$ cat config.mk
export PLATFORM = ihp-sg13g2
export DESIGN_NAME = arb_requester
export DESIGN_NICKNAME = d
export VERILOG_FILES = /design/src/rtl/arb_pkg.sv /design/src/rtl/sync_fifo.sv /design/src/rtl/arb_requester.sv
export SDC_FILE = /design/constraint.sdc
export NUM_CORES = 1
export LEC_CHECK = 0
export BUFFER_PORTS_ARGS = -buffer_cell sg13g2_buf_2
export CORE_MARGIN = 35
export CORE_UTILIZATION = 57
export CTS_CLUSTER_DIAMETER = 40
export DETAILED_ROUTE_END_ITERATION = 16
export PLACE_DENSITY = 0.75
export SLEW_MARGIN = 20
export SYNTH_ARGS = -nofsm -noshare
export SYNTH_HDL_FRONTEND = slang
export SYNTH_SLANG_ARGS = --single-unit
$ cat constraint.sdc
create_clock -name clk -period 1.3 [get_ports clk]
set_clock_uncertainty 0.1 [all_clocks]
set_input_delay 0.325 -clock clk [delete_from_list [all_inputs] [get_ports clk]]
set_output_delay 0.325 -clock clk [all_outputs]
set_load 0.005 [all_outputs]
$ cat src/rtl/arb_pkg.sv
// Shared types for the req/gnt arbitration endpoints.
package arb_pkg;

   typedef enum logic [0:0] {
      ERR_NONE     = 1'b0,
      ERR_SPURIOUS = 1'b1
   } arb_err_e;

endpackage : arb_pkg

$ cat src/rtl/sync_fifo.sv
// Flop-based synchronous FIFO with a combinational head and an occupancy count.
// Callers guard push/pop; pointers wrap modulo DEPTH (power of 2).
module sync_fifo #(
   parameter int unsigned DATA_W = 32,
   parameter int unsigned DEPTH  = 4
) (
   input  logic                    clk,
   input  logic                    rst,
   input  logic                    push,
   input  logic                    pop,
   input  logic [DATA_W-1:0]       wdata,
   output logic [DATA_W-1:0]       rdata,
   output logic [$clog2(DEPTH):0]  count
);

   localparam int unsigned PTR_W = $clog2(DEPTH);
   localparam int unsigned CNT_W = PTR_W + 1;

   logic [DATA_W-1:0] mem_q [DEPTH];
   logic [DATA_W-1:0] mem_d [DEPTH];
   logic [PTR_W-1:0]  wr_ptr_q, wr_ptr_d;
   logic [PTR_W-1:0]  rd_ptr_q, rd_ptr_d;
   logic [CNT_W-1:0]  count_q, count_d;

   always_comb begin
      mem_d    = mem_q;
      wr_ptr_d = wr_ptr_q;
      rd_ptr_d = rd_ptr_q;
      count_d  = count_q + CNT_W'(push) - CNT_W'(pop);
      if (push) begin
         mem_d[wr_ptr_q] = wdata;
         wr_ptr_d        = wr_ptr_q + PTR_W'(1);
      end
      if (pop) begin
         rd_ptr_d = rd_ptr_q + PTR_W'(1);
      end
   end

   always_ff @(posedge clk) begin
      if (rst) begin
         wr_ptr_q <= '0;
         rd_ptr_q <= '0;
         count_q  <= '0;
         for (int unsigned i = 0; i < DEPTH; i++) begin
            mem_q[i] <= '0;
         end
      end else begin
         wr_ptr_q <= wr_ptr_d;
         rd_ptr_q <= rd_ptr_d;
         count_q  <= count_d;
         mem_q    <= mem_d;
      end
   end

   assign rdata = mem_q[rd_ptr_q];
   assign count = count_q;

endmodule : sync_fifo

$ cat src/rtl/arb_requester.sv
// Requester endpoint: buffers source beats, requests the arbiter while data is
// pending, pops one beat per grant, and flags starvation and spurious grants.
module arb_requester
   import arb_pkg::*;
#(
   parameter int unsigned DATA_W       = 32,
   parameter int unsigned DEPTH        = 4,
   parameter int unsigned STARVE_LIMIT = 15
) (
   input  logic                    clk,
   input  logic                    rst,
   input  logic                    in_valid,
   output logic                    in_ready,
   input  logic [DATA_W-1:0]       in_data,
   output logic                    req,
   input  logic                    gnt,
   output logic                    out_valid,
   output logic [DATA_W-1:0]       out_data,
   output logic [$clog2(DEPTH):0]  level,
   output logic                    urgent,
   output logic                    err_spurious
);

   localparam int unsigned LVL_W  = $clog2(DEPTH) + 1;
   localparam int unsigned WAIT_W = $clog2(STARVE_LIMIT + 1);

   logic              push_c;
   logic              pop_c;
   logic [DATA_W-1:0] head_c;

   logic              out_valid_q, out_valid_d;
   logic [DATA_W-1:0] out_data_q, out_data_d;
   logic [WAIT_W-1:0] wait_cnt_q, wait_cnt_d;
   arb_err_e          err_q, err_d;

   // req comes from registered occupancy only, so no gnt->req loop exists.
   assign in_ready = (level != LVL_W'(DEPTH));
   assign req      = (level != '0);
   assign push_c   = in_valid && in_ready;
   assign pop_c    = req && gnt;

   sync_fifo #(
      .DATA_W (DATA_W),
      .DEPTH  (DEPTH)
   ) u_fifo (
      .clk   (clk),
      .rst   (rst),
      .push  (push_c),
      .pop   (pop_c),
      .wdata (in_data),
      .rdata (head_c),
      .count (level)
   );

   // Output register, starvation counter and sticky error state.
   always_comb begin
      out_valid_d = pop_c;
      out_data_d  = out_data_q;
      wait_cnt_d  = wait_cnt_q;
      err_d       = err_q;

      if (pop_c) begin
         out_data_d = head_c;
      end

      if (pop_c || (level == '0)) begin
         wait_cnt_d = '0;
      end else if (req && !gnt && (wait_cnt_q != WAIT_W'(STARVE_LIMIT))) begin
         wait_cnt_d = wait_cnt_q + WAIT_W'(1);
      end

      case (err_q)
         ERR_NONE: begin
            if (gnt && !req) begin
               err_d = ERR_SPURIOUS;
            end
         end
         ERR_SPURIOUS: err_d = ERR_SPURIOUS;
         default:      err_d = ERR_NONE;
      endcase
   end

   always_ff @(posedge clk) begin
      if (rst) begin
         out_valid_q <= 1'b0;
         out_data_q  <= '0;
         wait_cnt_q  <= '0;
         err_q       <= ERR_NONE;
      end else begin
         out_valid_q <= out_valid_d;
         out_data_q  <= out_data_d;
         wait_cnt_q  <= wait_cnt_d;
         err_q       <= err_d;
      end
   end

   assign out_valid    = out_valid_q;
   assign out_data     = out_data_q;
   assign urgent       = (wait_cnt_q == WAIT_W'(STARVE_LIMIT));
   assign err_spurious = (err_q == ERR_SPURIOUS);

endmodule : arb_requester

==> results of run 1 <==
## logic make-up (layout without fill, tap and decap cells)
group | Yosys count | after routing | share of synthesized area (%)
other cells | 1 | 173 | 0.0459
compound gates | 211 | 211 | 13.2
simple gates | 294 | 294 | 15.5
buf+inv | 110 | 311 | 9.52
xor+xnor | 3 | 3 | 0.275
mux | 33 | 33 | 7.82
flops | 173 | 173 | 53.6
## layout by cell type, fill, tap and decap left out, types with 4 or more instances in the layout
master and n:
buf_2 92, a21oi_2 8, buf_16 17, buf_8 61, nor2b_1 4, buf_4 16, o21ai_1 35, mux4_1 32
dfrbpq_1 170, a21o_1 33, nor2_1 9, nand2_1 195, or3_1 32, and2_1 33, tiehi 173, inv_1 47
a21oi_1 132, buf_1 74, nor3_1 5
## per-layer routing
layer   global-route usage (%)  vias to the layer above  part of all wire [%]
Metal5                       0                        -                     0
Metal4                       0                        0                   2.0
Metal3                    11.1                      112                    42
Metal2                    18.8                     3006                    56
Metal1                       -                     3523                     -
## final timing paths
path	start	to	cells past startpoint
setup / recovery	u_fifo.count[2]$_SDFF_PP0_	in_ready	4
hold / removal	rst	err_spurious$_SDFF_PP0_	2
hold reg to reg	err_spurious$_SDFF_PP0_	err_spurious$_SDFF_PP0_	2
setup reg to reg	u_fifo.count[2]$_SDFF_PP0_	u_fifo.mem_q[107]$_SDFFE_PP0P_	7
## layout make-up
cell class	count	area share (%)
inverters	38	1.12
clock inverters	13	0.360
repair buffers	211	11.7
multi-input cells	541	29.7
tie cells	173	6.38
flip-flops and latches	173	43.1
clock buffers	49	7.64
## metrics by stage
stage	cells	total power, W	area (sq um)	setup WS [ps]	hold slack (ps)
finish	1198	0.0138	19700	-66.6	19.5
global route	1198	0.0142	19700	-140	3.98
floorplan	997	0.00817	17100	15.5	169
CTS	1190	0.0139	19600	-84.8	1.13
detailed placement	1122	0.00843	17900	-35.3	176
global placement	1122	0.00842	17900	-4.71	176
## registers in the layout (all words and copies together), names as in the netlist
name             cells
u_fifo.count         3
u_fifo.wr_ptr_q      2
u_fifo.mem_q       128
err_spurious         1
out_data            32
u_fifo.rd_ptr_q      2
out_valid            1
wait_cnt_q           4
## report_power, final
group | internal [W] | total, W | switching (W)
logic | 0.000458 | 0.000901 | 0.000443
registers | 0.00744 | 0.00751 | 0.0000733
clock network | 0.00368 | 0.00544 | 0.00176
total | 0.0116 | 0.0138 | 0.00228
## worst max-delay path, stage by stage (launching register included)
cell	delay (ps)
dfrbpq_2	200
nor2b_2	120
and2_2	140
inv_2	40
buf_2	70
## what timing repair did
action                     CTS  global route
cloned                       0             0
pin swaps                    3             4
setup buffers                6             8
setup endpoints to repair    8            93
resized for setup            8             9
==> flow_summary.toml, run 1 <==
[outcome]
status = "complete, but fails checks"
violations = "max-fanout violations, negative setup slack"

[worst_setup_path]
path_class = "reg -> out"
cp.required_ps = 880
cp_max_fo = 4
r2r_setup_slack_ps = -30
critPathCaptureType = "primary output"
setup.worst_path.start_class = "flip-flop"
critical_path_arrival_ps = 940

[clock_network]
cts_buffers = 49
hold_buffers = 0
cts-root-buf = "buf_8"
cts.path.max_buffers = 3
h-tree-depth = 5
clock_latency_ps = 380
tritoncts = "done"
cts_sinks = 173
clkTransAtPathRegs_ps = 30

[sta]
setup_slack_ps = -66.6
max-slew-margin-rel_pct = 86.3
drv_fanout = 1
fin_crit_sh_pct = 105
period_needed_ps = 1370
drv_slew = 0
tightest_slew_ps = 343
grt_setup_unrepaired = "true"
setup_viol = 13
tns_ps = -319
fmax_mhz = 732
finalHoldViolations = 0

[final_layout]
diodes = 0
drive_above_1_share_pct = 17.6
register_area_sq_um = 8480
multi_input_area_sq_um = 5840
fill_cells = 1204
final_nets = 1223
synthToLayoutAreaGrowth_pct = 24.4
final_core_util_pct = 72.9

[route]
dr_wl_metal4_um = 596
metal2_length_mm = 17.0
drt-vias-per-instance = 5.54
dr.pass1.iters = 4
postRouteAntennaNets = 0
dr_total_vias = 6641
drc = 0
wl_metal3_mm = 12.7
routed_wl_mm = 30.3
wl_per_cell_um = 25.3
drt-initial-drc-count = 306

[synth]
synthTopCellsByArea = "dfrbpq_1 54%, nand2_1 8.9%, mux4_1 7.7%"
synth_most_common_cell = "nand2_1"
synth_top_area_share_pct = 53.6
yosys_warnings = 1
postSynthCellCount = 825
synth-seq-cells = 173
ys_types = 36
syn_area_sq_um = 15800
ys_seq_area_share_pct = 53.6
ys.flop_type = "dfrbpq_1"
synth_commonest_cells = "195 x nand2_1, 173 x dfrbpq_1, 132 x a21oi_1"
yosysTopAreaCell = "dfrbpq_1"
syn_avg_cell_area_sq_um = 19.2

[grt]
grt_first_pass_wirelength_mm = 47.0
overflow = 0
grt_start_max_net_pins = 17
antenna_found_initial = 0
grt_pass1_vias = 6901
track_usage_pct = 7.26

[placed_design]
routabilityCongestion = 0.493
port_buffers = 75
dp_hpwl_mm = 22.6

[worst_hold_path]
hold_class = "in -> reg"

[floorplanning]
die_area_sq_um = 56000
initial_core_util_pct = 58.6
die_y_um = 237
die_x_um = 237
coreArea_sq_um = 27000
io_pins = 76
rows = 43
nWellTaps = 0

[power_and_ir_drop]
ir_drop_v = 0.0129
p_leak_nw = 591
powerDensity_nw_per_um2 = 704

[flow_run]
cap_violations = 0
Power figures use the tool's default switching activity.
==> inputs of run 2 (changes only) <==
--- a/config.mk
+++ b/config.mk
@@ -10,6 +10,7 @@
 export CORE_UTILIZATION = 57
 export CTS_CLUSTER_DIAMETER = 40
 export DETAILED_ROUTE_END_ITERATION = 16
+export MAX_ROUTING_LAYER = Metal4
 export PLACE_DENSITY = 0.75
 export SLEW_MARGIN = 20
 export SYNTH_ARGS = -nofsm -noshare
==> run 2 against run 1 <==
- the flow still finishes with violations (max-fanout violations, negative setup slack)
- sequential share of layout area hardly changed
- final area hardly changed
- sequential power hardly changed
- fmax is 0.25% higher
- worst hold slack worse by 1.2 ps
- non-clock buffer count stayed put
- register-to-register slack hardly changed
- flip-flop and latch count stayed put
- cell count stayed put
- die area stayed put
- largest power group unchanged
==> flow_summary.toml, run 2 (same netlist as run 1, synthesis figures left out) <==
[clock_network]
clock_latency_ps = 370
tritoncts = "done"
cts-root-buf = "buf_8"
cts_sinks = 173
h-tree-depth = 5
cts_buffers = 49
cts.path.max_buffers = 3
hold_buffers = 0
clkTransAtPathRegs_ps = 30

[final_layout]
mostFrequentLayoutCell = "nand2_1"
regMostFlops = "u_fifo.mem_q"
diodes = 0
layout_common_cells = "195 x nand2_1, 173 x tiehi, 170 x dfrbpq_1"
final_nets = 1223
synthToLayoutAreaGrowth_pct = 24.4
largest_register_ffs = 128
drive_above_1_share_pct = 17.7

[floorplanning]
io_pins = 76
rows = 43
die_y_um = 237
coreArea_sq_um = 27000
die_area_sq_um = 56000
initial_core_util_pct = 58.6
die_x_um = 237
nWellTaps = 0

[worst_setup_path]
critical_path_arrival_ps = 940
cp_max_fo = 4
critPathCaptureType = "primary output"
setup.worst_path.start_class = "flip-flop"
cp.required_ps = 880
path_class = "reg -> out"

[sta]
finalHoldViolations = 0
grt_setup_unrepaired = "true"
fmax_mhz = 734
max-slew-margin-rel_pct = 86.2
setup_viol = 8
setup_slack_ps = -63.2
drv_fanout = 1
drv_slew = 0
period_needed_ps = 1360
fin_crit_sh_pct = 105
tightest_slew_ps = 345
tns_ps = -205

[grt]
track_usage_pct = 10.0
overflow = 0
use_metal4_pct = 0
grt_use_metal3_pct = 11.1
grt.metal2_usage_pct = 18.7
antenna_found_initial = 0
grt_first_pass_wirelength_mm = 47.2
busiest_layer = "Metal2"
grt_start_max_net_pins = 17
grt_pass1_vias = 6947

[outcome]
status = "complete, but fails checks"
violations = "max-fanout violations, negative setup slack"

[placed_design]
dpl_worst_slack_ps = -35.3
routabilityCongestion = 0.609
dp_hpwl_mm = 22.6
port_buffers = 75

[route]
drt-initial-drc-count = 301
drc = 0
dr_total_vias = 6641
metal2_length_mm = 16.9
drt-vias-per-instance = 5.54
routed_wl_mm = 30.2
postRouteAntennaNets = 0
dr_wl_metal4_um = 673
wl_per_cell_um = 25.2
wl_metal3_mm = 12.6
dr.pass1.iters = 4

[power_and_ir_drop]
ir_drop_v = 0.0129
power.total_w = 0.0138
powerDensity_nw_per_um2 = 704
p_leak_nw = 591

[flow_run]
cap_violations = 0

[worst_hold_path]
hold_class = "in -> reg"
## run 2: cell count changes in the layout (fill, tap and decap cells not counted)
cell | previous run | this run
buf_1 | 74 | 73
buf_2 | 92 | 93
## run 2: stage by stage
| step | hold slack, ps | cells | cell area [sq um] | util [%] |
|---|---|---|---|---|
| floorplan | 169 | 997 | 17100 | - |
| global placement | 176 | 1122 | 17900 | 66.4 |
| detailed placement | 176 | 1122 | 17900 | 66.4 |
| CTS | 1.13 | 1190 | 19600 | 72.6 |
| global route | 3.98 | 1198 | 19700 | 72.9 |
| finish | 18.3 | 1198 | 19700 | 72.9 |
## run 2: worst max-delay path: stages (launching register included)
cell,delay [ps]
dfrbpq_2,200
nor2b_2,120
and2_2,140
inv_2,30
buf_2,70
## run 2: area by class of cell
type	instances	area (sq um)
Clock buffer	49	1500
Clock inverter	13	70.8
Fill cell	1203	7320
Inverter	38	221
Multi-Input combinational cell	541	5840
Sequential cell	173	8480
Tie cell	173	1260
Timing Repair Buffer	211	2310
## run 2: per-layer routing
layer / vias to the layer above / part of all wire [%]
Metal3: 137 / 42
Metal5: - / 0
Metal1: 3522 / -
Metal4: 0 / 2.2
Metal2: 2982 / 56
## run 2: where the power goes
part	internal (W)	switching, W	total [W]
registers	0.00743	0.0000732	0.00751
logic	0.000458	0.000443	0.000900
clock network	0.00368	0.00176	0.00544
## run 2: timing repair
item                                    in CTS  in global routing
pin swaps                                    3                  4
setup buffers                                6                  8
endpoints found under the setup margin       8                 94
resized for setup                            8                 10
## run 2: worst paths after layout
kind,cells after the start,slack (ps),from,endpoint
setup / recovery,4,-60,u_fifo.count[2]$_SDFF_PP0_,in_ready
hold / removal,2,20,rst,err_spurious$_SDFF_PP0_
setup reg to reg,7,-20,u_fifo.count[2]$_SDFF_PP0_,u_fifo.mem_q[107]$_SDFFE_PP0P_
hold reg to reg,2,180,err_spurious$_SDFF_PP0_,err_spurious$_SDFF_PP0_
